[src/rtl/bin_to_bcd_seq.sv]
// rtl/bin_to_bcd_seq.sv - sequential double-dabble binary to packed BCD converter
// Optional feature macro: BCD_AUTO_SAMPLE_EN (reconvert whenever bin_in changes, and once after reset).
module bin_to_bcd_seq #(
    parameter int BIN_W  = 32,
    parameter int DIGITS = 8
) (
    input  logic                clk,
    input  logic                reset,
    input  logic                start,
    input  logic [BIN_W-1:0]    bin_in,
    output logic                busy,
    output logic                done,
    output logic [4*DIGITS-1:0] bcd_out,
    output logic                ovf
);

    localparam int BCD_W = 4 * DIGITS;
    localparam int CNT_W = $clog2(BIN_W + 1);
    localparam int CMP_W = BIN_W + 64;
    localparam longint unsigned MAX_DEC = (64'd10 ** DIGITS) - 64'd1;

    typedef enum logic {IDLE, SHIFT} state_t;

    state_t             state_q, state_d;
    logic [BIN_W-1:0]   shreg_q, shreg_d;
    logic [BCD_W-1:0]   scratch_q, scratch_d;
    logic [BCD_W-1:0]   adj;
    logic [CNT_W-1:0]   cnt_q, cnt_d;
    logic               ovf_pend_q, ovf_pend_d;
    logic [BCD_W-1:0]   bcd_q, bcd_d;
    logic               ovf_q, ovf_d;
    logic               done_q, done_d;
    logic               start_eff;
    logic [3:0]         nib;

`ifdef BCD_AUTO_SAMPLE_EN
    logic [BIN_W-1:0]   last_q, last_d;
    logic               init_q, init_d;
    assign start_eff = start | init_q | (bin_in != last_q);
`else
    assign start_eff = start;
`endif

    always_comb begin
        state_d    = state_q;
        shreg_d    = shreg_q;
        scratch_d  = scratch_q;
        cnt_d      = cnt_q;
        ovf_pend_d = ovf_pend_q;
        bcd_d      = bcd_q;
        ovf_d      = ovf_q;
        done_d     = 1'b0;
        adj        = '0;
        nib        = '0;
`ifdef BCD_AUTO_SAMPLE_EN
        last_d     = last_q;
        init_d     = init_q;
`endif
        // Every nibble is corrected independently; no carry crosses nibbles.
        for (int i = 0; i < DIGITS; i++) begin
            nib = scratch_q[4*i +: 4];
            adj[4*i +: 4] = (nib >= 4'd5) ? nib + 4'd3 : nib;
        end

        case (state_q)
            IDLE: begin
                if (start_eff) begin
                    state_d    = SHIFT;
                    shreg_d    = bin_in;
                    scratch_d  = '0;
                    cnt_d      = '0;
                    ovf_pend_d = CMP_W'(bin_in) > CMP_W'(MAX_DEC);
`ifdef BCD_AUTO_SAMPLE_EN
                    last_d     = bin_in;
                    init_d     = 1'b0;
`endif
                end
            end
            SHIFT: begin
                {scratch_d, shreg_d} = {adj[BCD_W-2:0], shreg_q, 1'b0};
                cnt_d = cnt_q + 1'b1;
                if (cnt_q == CNT_W'(BIN_W - 1)) begin
                    state_d = IDLE;
                    bcd_d   = ovf_pend_q ? {DIGITS{4'h9}} : scratch_d;
                    ovf_d   = ovf_pend_q;
                    done_d  = 1'b1;
                end
            end
            default: state_d = IDLE;
        endcase
    end

    always_ff @(posedge clk) begin
        if (reset) begin
            state_q    <= IDLE;
            shreg_q    <= '0;
            scratch_q  <= '0;
            cnt_q      <= '0;
            ovf_pend_q <= 1'b0;
            bcd_q      <= '0;
            ovf_q      <= 1'b0;
            done_q     <= 1'b0;
`ifdef BCD_AUTO_SAMPLE_EN
            last_q     <= '0;
            init_q     <= 1'b1;
`endif
        end else begin
            state_q    <= state_d;
            shreg_q    <= shreg_d;
            scratch_q  <= scratch_d;
            cnt_q      <= cnt_d;
            ovf_pend_q <= ovf_pend_d;
            bcd_q      <= bcd_d;
            ovf_q      <= ovf_d;
            done_q     <= done_d;
`ifdef BCD_AUTO_SAMPLE_EN
            last_q     <= last_d;
            init_q     <= init_d;
`endif
        end
    end

    assign busy    = (state_q == SHIFT);
    assign done    = done_q;
    assign bcd_out = bcd_q;
    assign ovf     = ovf_q;

endmodule

[config.mk]
export PLATFORM = ihp-sg13g2
export DESIGN_NAME = bin_to_bcd_seq
export DESIGN_NICKNAME = d
export VERILOG_FILES = /design/src/rtl/bin_to_bcd_seq.sv
export SDC_FILE = /design/constraint.sdc
export NUM_CORES = 1
export LEC_CHECK = 0
export CORE_ASPECT_RATIO = 1.75
export CORE_MARGIN = 25
export CORE_UTILIZATION = 61
export DETAILED_ROUTE_END_ITERATION = 6
export DONT_BUFFER_PORTS = 1
export PLACE_DENSITY = 0.8
export SETUP_SLACK_MARGIN = 0.4
export SYNTH_ARGS = -nofsm -noshare
export SYNTH_HDL_FRONTEND = slang
export SYNTH_SLANG_ARGS = --single-unit
[constraint.sdc]
create_clock -name clk -period 1.9 [get_ports clk]
set_clock_uncertainty 0.15 [all_clocks]
set_input_delay 0.095 -clock clk [delete_from_list [all_inputs] [get_ports clk]]
set_output_delay 0.095 -clock clk [all_outputs]
set_load 0.02 [all_outputs]
==> flow_metrics.tcl, run 1 <==
set metrics [dict create \
    min_from "start" \
    yosysMostFrequentCell "dfrbpq_1" \
    p_sw_mw 0.810 \
    cts_root_buffer "buf_8" \
    final.min_clock_period_ns 1.47 \
    p_clk_frac 0.358 \
    multi_input_area_sq_mm 0.00458 \
    drc_errors 0 \
    drt-metal2-wl_um 11900 \
    cts_sinks 106 \
    yosys_warnings 1 \
    end_kind "register" \
    crit_top_cell "buf_2" \
    synth.avg_cell_area_sq_um 16.3 \
    fin_crit_sh 0.773 \
    nets 871 \
    portBuffers 0 \
    slowest_delay_ns 0.39 \
    route.metal3.wl_um 8640 \
    dr.pass1.iters 4 \
    cap_violations 0 \
    grt_first_pass_wirelength_um 30900 \
    seqCellArea_sq_mm 0.00519 \
    core_sq_mm 0.0168 \
    fmax_mhz 681 \
    start_util 0.628 \
    ys.flop_type "dfrbpq_1" \
    dr.first_iter.drc_count 321 \
    syn_inst 647 \
    p_per_area_mw_per_mm2 405 \
    grt_pass1_vias 4662 \
    rows 45 \
    p_int_mw 4.51 \
    dp_hpwl_um 14300 \
    clock_path_buffers 2 \
    rsz0062_at_grt "no" \
    fin_tns_setup_ns 0 \
    route.metal4.wl_um 1190 \
    drive_gt1_frac 0.0583 \
    seqPwrFrac 0.582 \
    p_comb_frac 0.060 \
    start_kind "register" \
    setup_violations 0 \
    synth_top_area_cell "dfrbpq_1" \
    overflow 0 \
    yosysSeqAreaShare 0.492 \
    ant_nets 0 \
    antenna_cells 0 \
    area_delta_synth_final_pct 24.5 \
    critPathSlowestCell "dlygate4sd3_1" \
    design.portCount 70 \
    reg2reg_slack_ns 0.43 \
    required_ns 1.93 \
    rr_endpoint "shreg_q[29]$_SDFFE_PP0P_" \
    die_x_um 149 \
    syn-cell-area_sq_mm 0.0106 \
    finalWirelength_um 21700 \
    ff2ff_path_depth 6 \
    cts_made_buffers 17 \
    utilization 0.782 \
    tapCellCount 0 \
    finalHoldViolations 2 \
    grt_usage 0.0811 \
    slew_headroom 0.870 \
    holdWs_ns -0.0223 \
    grt_antenna_before_repair 0 \
    wl_per_cell_um 25.8 \
    synth_top_area_share 0.492 \
    peakVddDrop_uv 4920 \
    clock_latency_ns 0.30 \
    htree_levels 4 \
    die_h_um 224 \
    dieArea_sq_mm 0.0335 \
    fillerInstances 643 \
    crit_fanout 8 \
    arrival_ns 1.50 \
    yosys-top-cells-count "dfrbpq_1, a21oi_1, nand2_1" \
    hold_end "scratch_q[15]$_SDFFE_PP0P_" \
    hold_path.class "in2reg" \
    synth_area_leaders "dfrbpq_1, mux2_1, a21oi_1, nand2_1, nor2_1" \
    reg2reg_from "busy$_SDFF_PP0_" \
    vias 5105 \
    status "finished, violations left" \
    crit_chain "buf_2 > buf_2 > buf_1 > nand2_1 > a21oi_1 > dlygate4sd3_1" \
    tightest_slew_ns 0.326 \
    sw_frac_of_total 0.152 \
    cellLeakagePower_nw 331 \
    violations "negative hold slack, max-fanout violations" \
    cts_tree "built" \
    holdPathStages 4 \
    place.gp.congestion 0.517 \
    report.final.slew_viol_count 0 \
    path_class "reg2reg" \
    ys_ff_latch 106 \
    grt_max_degree 108 \
    synth.distinct_cells 28 \
    drv_fanout 3 \
    clk_pin_slew_ns 0.03 \
    viasPerCell 6.08 \
]
==> power groups by stage <==
stage                     combinational, mW  clock [mW]  sequential (mW)
final                                 0.319        1.91             3.10
after global routing                  0.346        2.01             3.10
after CTS                             0.188        1.94             3.09
after detailed placement              0.175           0             3.12
after global placement                0.170           0             3.12
after floorplan                       0.177           0             3.11
==> area by class of cell <==
type / instances / area share
clock inverter: 6 / 0.00248
tie: 106 / 0.0585
clock buffer: 17 / 0.0570
sequential: 106 / 0.395
inverter: 21 / 0.00911
timing repair buffer: 126 / 0.130
multi-input combinational: 458 / 0.348
==> stage by stage <==
step / total power, mW / cell area, sq um / setup WS [ns] / cells
after floorplan: 3.29 / 11300 / 0.704 / 752
after global placement: 3.29 / 10900 / 0.511 / 732
after detailed placement: 3.30 / 10900 / 0.438 / 732
after CTS: 5.22 / 12100 / 0.413 / 779
after global routing: 5.46 / 13100 / 0.373 / 840
final: 5.32 / 13100 / 0.431 / 840
==> sequential cells by signal, summed over array words and instances (netlist names) <==
signal and cells:
ovf_pend_q 1, scratch_q 32, busy 1, bcd_out 32
cnt_q 6, shreg_q 32, ovf 1, done 1
==> layout by cell type, fill, tap and decap left out <==
cell           synthesis  layout
o21ai_1               36      36
nor3_1                40      40
dfrbpq_1             106     105
nor2b_1                9       8
nor2_1                54      54
nor3_2                13      13
buf_4                  0       1
inv_2                  2       3
nor4_2                 0       1
nor2_2                 1       1
nand4_1                6       6
buf_1                 41      34
dfrbpq_2               0       1
a221oi_1               1       1
dlygate4sd3_1          0      80
inv_1                 19      24
nor2b_2                0       1
nand3b_1              10      10
or2_1                 10      10
buf_16                 2      17
buf_2                  9      10
nand3_1               28      28
nand2b_1               2       2
buf_8                  9       1
mux2_1                47      47
and4_1                 2       2
and2_1                 9       9
a21oi_1               91      91
tiehi                  1     106
a21o_1                 8       8
xnor2_1                7       7
nand2_1               83      83
==> worst max-delay path, delay by kind of cell (launching register included) <==
| kind | cells | cell delay [ns] |
|---|---|---|
| AOI/OAI and AO/OA | 1 | 0.09 |
| buffers and inverters | 4 | 0.84 |
| DFF | 1 | 0.18 |
| and+or+nand+nor | 1 | 0.10 |
==> logic make-up after synthesis <==
kind of cell,share of synthesized area
AO/OA/AOI/OAI,0.120
XOR/XNOR,0.00962
buffers and inverters,0.0758
flip-flops,0.492
multiplexers,0.0807
other,0.000687
AND/OR/NAND/NOR,0.221
==> layer usage <==
layer   GRT usage  vias up  share of wire
Metal5          0        -        0.00018
Metal2      0.221     2361           0.55
Metal1          -     2552              -
Metal4    0.00174        2          0.055
Metal3      0.113      190           0.40
==> how the worst max path moves through the flow <==
stage,start,endpoint,slack [ns]
detailed placement,busy$_SDFF_PP0_,shreg_q[7]$_SDFFE_PP0P_,0.44
global placement,busy$_SDFF_PP0_,shreg_q[7]$_SDFFE_PP0P_,0.51
CTS,busy$_SDFF_PP0_,scratch_q[17]$_SDFFE_PP0P_,0.41
global route,busy$_SDFF_PP0_,shreg_q[29]$_SDFFE_PP0P_,0.37
floorplan,busy$_SDFF_PP0_,bcd_out[16]$_SDFFE_PP0P_,0.70
finish,busy$_SDFF_PP0_,shreg_q[29]$_SDFFE_PP0P_,0.43
==> timing repair <==
item                       4_1_cts  5_1_grt
hold endpoints to repair       106       84
setup buffers                    0        4
resized for setup                0       13
hold buffers                    24       57
setup endpoints to repair        0       33
(Power assumes the default switching activity.)
==> inputs of run 2 (changes only) <==
==> constraint.sdc (replaced) <==
create_clock -name clk -period 1.5 [get_ports clk]
set_clock_uncertainty 0.15 [all_clocks]
set_input_delay 0.075 -clock clk [delete_from_list [all_inputs] [get_ports clk]]
set_output_delay 0.075 -clock clk [all_outputs]
set_load 0.02 [all_outputs]
==> run 2 against run 1 <==
The run still ends with negative hold slack, max-fanout violations unresolved. Flip-flop and latch count unchanged. Cell area fell by 6.7%. Hold slack worse by 0.29 ns. Routed wire length fell by 9.3%. Total power is 25% higher. First-iteration DRC count increased by 33%. Largest power group unchanged. Highest routed layer unchanged.
==> flow_metrics.tcl, run 2 (synthesized netlist as in run 1, its figures left out) <==
set metrics [dict create \
    dr.pass1.iters 5 \
    required_ns 1.52 \
    final.min_clock_period_ns 1.20 \
    area_delta_synth_final_pct 16.1 \
    utilization 0.729 \
    setup_violations 0 \
    tapCellCount 0 \
    violations "negative hold slack, max-fanout violations" \
    status "finished, violations left" \
    stdcell_count 778 \
    final_common_cell "tiehi" \
    viasPerCell 6.04 \
    p_per_area_mw_per_mm2 544 \
    drc_errors 0 \
    cts_sinks 106 \
    die_h_um 224 \
    cap_violations 0 \
    crit_fanout 8 \
    slew_headroom 0.903 \
    vias 4696 \
    drive_gt1_frac 0.107 \
    dp_slack_ns 0.159 \
    ant_nets 0 \
    route.metal4.wl_um 1340 \
    nets 800 \
    grt_usage 0.0807 \
    fin_tns_setup_ns 0 \
    grt_pass1_vias 4677 \
    finalWirelength_um 19700 \
    portBuffers 0 \
    dp_hpwl_um 14100 \
    drt-metal2-wl_um 10900 \
    route.metal3.wl_um 7470 \
    wl_per_cell_um 25.3 \
    final_cell_mix "tiehi, dfrbpq_1, a21oi_1" \
    tightest_slew_ns 0.243 \
    cts_hold_buf 4 \
    setup_ws_ns 0.295 \
    core_sq_mm 0.0168 \
    end_kind "register" \
    rsz0062_at_grt "yes" \
    path_class "reg2reg" \
    report.final.slew_viol_count 0 \
    holdWs_ns -0.309 \
    clock_path_buffers 2 \
    rows 45 \
    htree_levels 4 \
    cellLeakagePower_nw 361 \
    overflow 0 \
    fin_crit_sh 0.803 \
    hold_path.class "in2reg" \
    antenna_cells 0 \
    place.gp.congestion 0.514 \
    die_x_um 149 \
    fmax_mhz 830 \
    clk_pin_slew_ns 0.03 \
    cts_tree "built" \
    cts_root_buffer "buf_8" \
    arrival_ns 1.22 \
    start_util 0.628 \
    drv_fanout 1 \
    total_power_mw 6.67 \
    clock_latency_ns 0.30 \
    cts_made_buffers 17 \
    grt_antenna_before_repair 0 \
    design.portCount 70 \
    finalHoldViolations 106 \
    dieArea_sq_mm 0.0335 \
    grt_first_pass_wirelength_um 31000 \
    grt_max_degree 108 \
    peakVddDrop_uv 7580 \
    dpl.cell_count 734 \
    dr.first_iter.drc_count 427 \
    start_kind "register" \
]
[run 2: routing by layer]
metal / track usage / part of all wire / up-vias
Metal4: 0.00550 / 0.068 / 2
Metal2: 0.216 / 0.55 / 2059
Metal3: 0.112 / 0.38 / 208
Metal1: - / - / 2427
Metal5: 0 / 0.00025 / -
[run 2: through the flow]
| step | hold WS, ns | cell area (sq um) |
|---|---|---|
| after floorplan | 0.0656 | 11300 |
| after global placement | 0.0260 | 11000 |
| after detailed placement | 0.0361 | 11000 |
| after CTS | -0.291 | 12000 |
| after global routing | -0.311 | 12300 |
| final | -0.309 | 12300 |
[run 2: final timing paths]
path	from	end	slack [ns]	depth (start not counted)
max	cnt_q[2]$_SDFFE_PP0P_	bcd_out[17]$_SDFFE_PP0P_	0.30	7
min	reset	bcd_out[5]$_SDFFE_PP0P_	-0.31	1
max reg2reg	cnt_q[2]$_SDFFE_PP0P_	bcd_out[17]$_SDFFE_PP0P_	0.30	7
min reg2reg	shreg_q[28]$_SDFFE_PP0P_	shreg_q[29]$_SDFFE_PP0P_	0.14	2
[run 2: layout make-up]
type,count,area [sq um]
fillers,731,4550
inverters,21,118
clock inverters,6,32.7
tie cells,106,769
repair buffers,55,691
flip-flops and latches,106,5200
clock buffers,26,815
multi-input cells,458,4640
[run 2: critical path, cell delays in order, from the launching register on]
cell and delay, ns:
dfrbpq_2 0.19, nand4_1 0.17, buf_1 0.11, nor2_2 0.07, buf_8 0.11, buf_16 0.08
nand3_1 0.09, a21oi_1 0.10
[run 2: repair_timing]
action,CTS,global route
setup buffers,6,2
endpoints found under the setup margin,87,81
endpoints found under the hold margin,106,106
resized for setup,37,32
gates cloned,0,0
pin swaps,12,7
[run 2: power by group]
group | total, mW | internal (mW) | switching (mW)
clock network | 2.49 | 1.68 | 0.819
registers | 3.92 | 3.90 | 0.0219
logic | 0.262 | 0.112 | 0.150
==> inputs of run 3 (changes only) <==
--- a/config.mk
+++ b/config.mk
@@ -7,10 +7,10 @@
 export LEC_CHECK = 0
 export CORE_ASPECT_RATIO = 1.75
 export CORE_MARGIN = 25
-export CORE_UTILIZATION = 61
+export CORE_UTILIZATION = 57
 export DETAILED_ROUTE_END_ITERATION = 6
 export DONT_BUFFER_PORTS = 1
-export PLACE_DENSITY = 0.8
+export PLACE_DENSITY = 0.79
 export SETUP_SLACK_MARGIN = 0.4
 export SYNTH_ARGS = -nofsm -noshare
 export SYNTH_HDL_FRONTEND = slang
==> constraint.sdc (replaced) <==
create_clock -name clk -period 1 [get_ports clk]
set_clock_uncertainty 0.15 [all_clocks]
set_input_delay 0.05 -clock clk [delete_from_list [all_inputs] [get_ports clk]]
set_output_delay 0.05 -clock clk [all_outputs]
set_load 0.02 [all_outputs]
==> run 3 against run 2 <==
Hold slack worse by 0.029 ns. Combinational power increased to 3.5 times the previous value. Utilization increased by 9.5 points. Die area up 5.0%. Routed wire length grew 25%. Global-route usage is 0.91 points higher. Total power up 59%. First-iteration DRC count is 21% higher. Non-clock buffer count rose by 51. Flip-flop and latch count unchanged. The flow finishes with violations (negative hold slack, max-fanout violations, negative setup slack). Sequential share of layout area decreased by 7.3 points. Setup slack got worse by 0.51 ns.
==> flow_metrics.tcl, run 3 (synthesized netlist as in run 1, its figures left out) <==
set metrics [dict create \
    die_h_um 230 \
    grt_pass1_vias 4945 \
    stdcell_count 829 \
    start_util 0.581 \
    final_common_cell "tiehi" \
    fin_crit_sh 1.21 \
    tapCellCount 0 \
    vias 5225 \
    nets 851 \
    cap_violations 0 \
    dieArea_sq_mm 0.0352 \
    drc_errors 0 \
    placed_area_sq_mm 0.0115 \
    violations "negative hold slack, max-fanout violations, negative setup slack" \
    core_sq_mm 0.0182 \
    total_power_mw 10.6 \
    p_per_area_mw_per_mm2 708 \
    slew_headroom 0.892 \
    htree_levels 4 \
    hold_path.class "in2reg" \
    path_class "reg2reg" \
    cts_sinks 106 \
    crit_fanout 8 \
    final_area_sq_mm 0.0150 \
    route.metal3.wl_um 9050 \
    drive_gt1_frac 0.344 \
    cts_root_buffer "buf_8" \
    portBuffers 0 \
    drt-metal2-wl_um 13700 \
    dp_hpwl_um 14900 \
    cellLeakagePower_nw 368 \
    clock_path_buffers 2 \
    rsz0062_at_grt "yes" \
    route.metal4.wl_um 1820 \
    clk_pin_slew_ns 0.03 \
    holdWs_ns -0.339 \
    cts_tree "built" \
    clock_latency_ns 0.30 \
    end_kind "register" \
    grt_max_degree 108 \
    wl_per_cell_um 29.6 \
    fillerInstances 555 \
    antenna_cells 0 \
    grt_usage 0.0897 \
    status "finished, violations left" \
    report.final.slew_viol_count 0 \
    dr.first_iter.drc_count 515 \
    rows 47 \
    utilization 0.824 \
    grt_antenna_before_repair 0 \
    finalHoldViolations 106 \
    seqCellArea_sq_mm 0.00526 \
    multi_input_area_sq_mm 0.00525 \
    drv_fanout 1 \
    dpl.cell_count 757 \
    design.portCount 70 \
    overflow 0 \
    final.min_clock_period_ns 1.21 \
    tightest_slew_ns 0.272 \
    viasPerCell 6.30 \
    setup_ws_ns -0.213 \
    fmax_mhz 824 \
    start_kind "register" \
    finalWirelength_um 24500 \
    arrival_ns 1.23 \
    final_cell_mix "tiehi, dfrbpq_1, buf_16" \
    grt_first_pass_wirelength_um 35400 \
    peakVddDrop_uv 9410 \
    cts_hold_buf 1 \
    area_delta_synth_final_pct 41.8 \
    place.gp.congestion 0.519 \
    dr.pass1.iters 5 \
    cts_made_buffers 17 \
    required_ns 1.02 \
    die_x_um 153 \
    setup_violations 83 \
    ant_nets 0 \
]
run 3: cell count changes in the layout (fill, tap and decap cells not counted), sizes merged:
cell / change
buf: +54
dlygate4sd3: -3
run 3: worst max-delay path, cell delays in order (launching register included):
cell and delay (ns):
dfrbpq_2 0.20, nand4_1 0.16, nor2_2 0.14, buf_8 0.13
buf_8 0.08, nand3_1 0.11, a21oi_1 0.11
run 3: report_power, final:
group / total (mW) / internal [mW] / switching, mW
Clock: 3.80 / 2.52 / 1.28
Sequential: 5.89 / 5.85 / 0.0414
Combinational: 0.906 / 0.550 / 0.356
run 3: final cells by class:
class	instances	share of cell area
multi-input cells	458	0.351
clock inverters	6	0.00218
inverters	21	0.00981
tie cells	106	0.0514
flip-flops and latches	106	0.352
clock buffers	26	0.0544
repair buffers	106	0.180
run 3: stage by stage:
stage	setup TNS, ns	hold WS (ns)	worst slack (ns)
after floorplan	-3.07	0.0406	-0.113
after global placement	-2.17	0.000600	-0.0804
after detailed placement	-8.00	0.00662	-0.246
after CTS	-3.59	-0.319	-0.125
after global routing	-11.08	-0.329	-0.272
final	-7.03	-0.339	-0.213
run 3: path summary, 6_finish.rpt:
check | endpoint | startpoint | depth (start not counted) | slack [ns]
setup / recovery | bcd_out[5]$_SDFFE_PP0P_ | busy$_SDFF_PP0_ | 6 | -0.21
hold / removal | scratch_q[3]$_SDFFE_PP0P_ | reset | 1 | -0.34
setup reg to reg | bcd_out[5]$_SDFFE_PP0P_ | busy$_SDFF_PP0_ | 6 | -0.21
hold reg to reg | shreg_q[17]$_SDFFE_PP0P_ | shreg_q[16]$_SDFFE_PP0P_ | 2 | 0.14
run 3: layer usage:
layer / up-vias / share of wire / global-route usage
Metal1: 2522 / - / -
Metal3: 282 / 0.37 / 0.112
Metal5: - / 0.00041 / 0
Metal4: 4 / 0.074 / 0.00553
Metal2: 2417 / 0.56 / 0.262
run 3: what timing repair did:
action	in CTS	in global routing
setup buffers	16	23
gates resized for setup	226	76
pin swaps	81	57
endpoints found under the setup margin	141	141
endpoints found under the hold margin	106	106
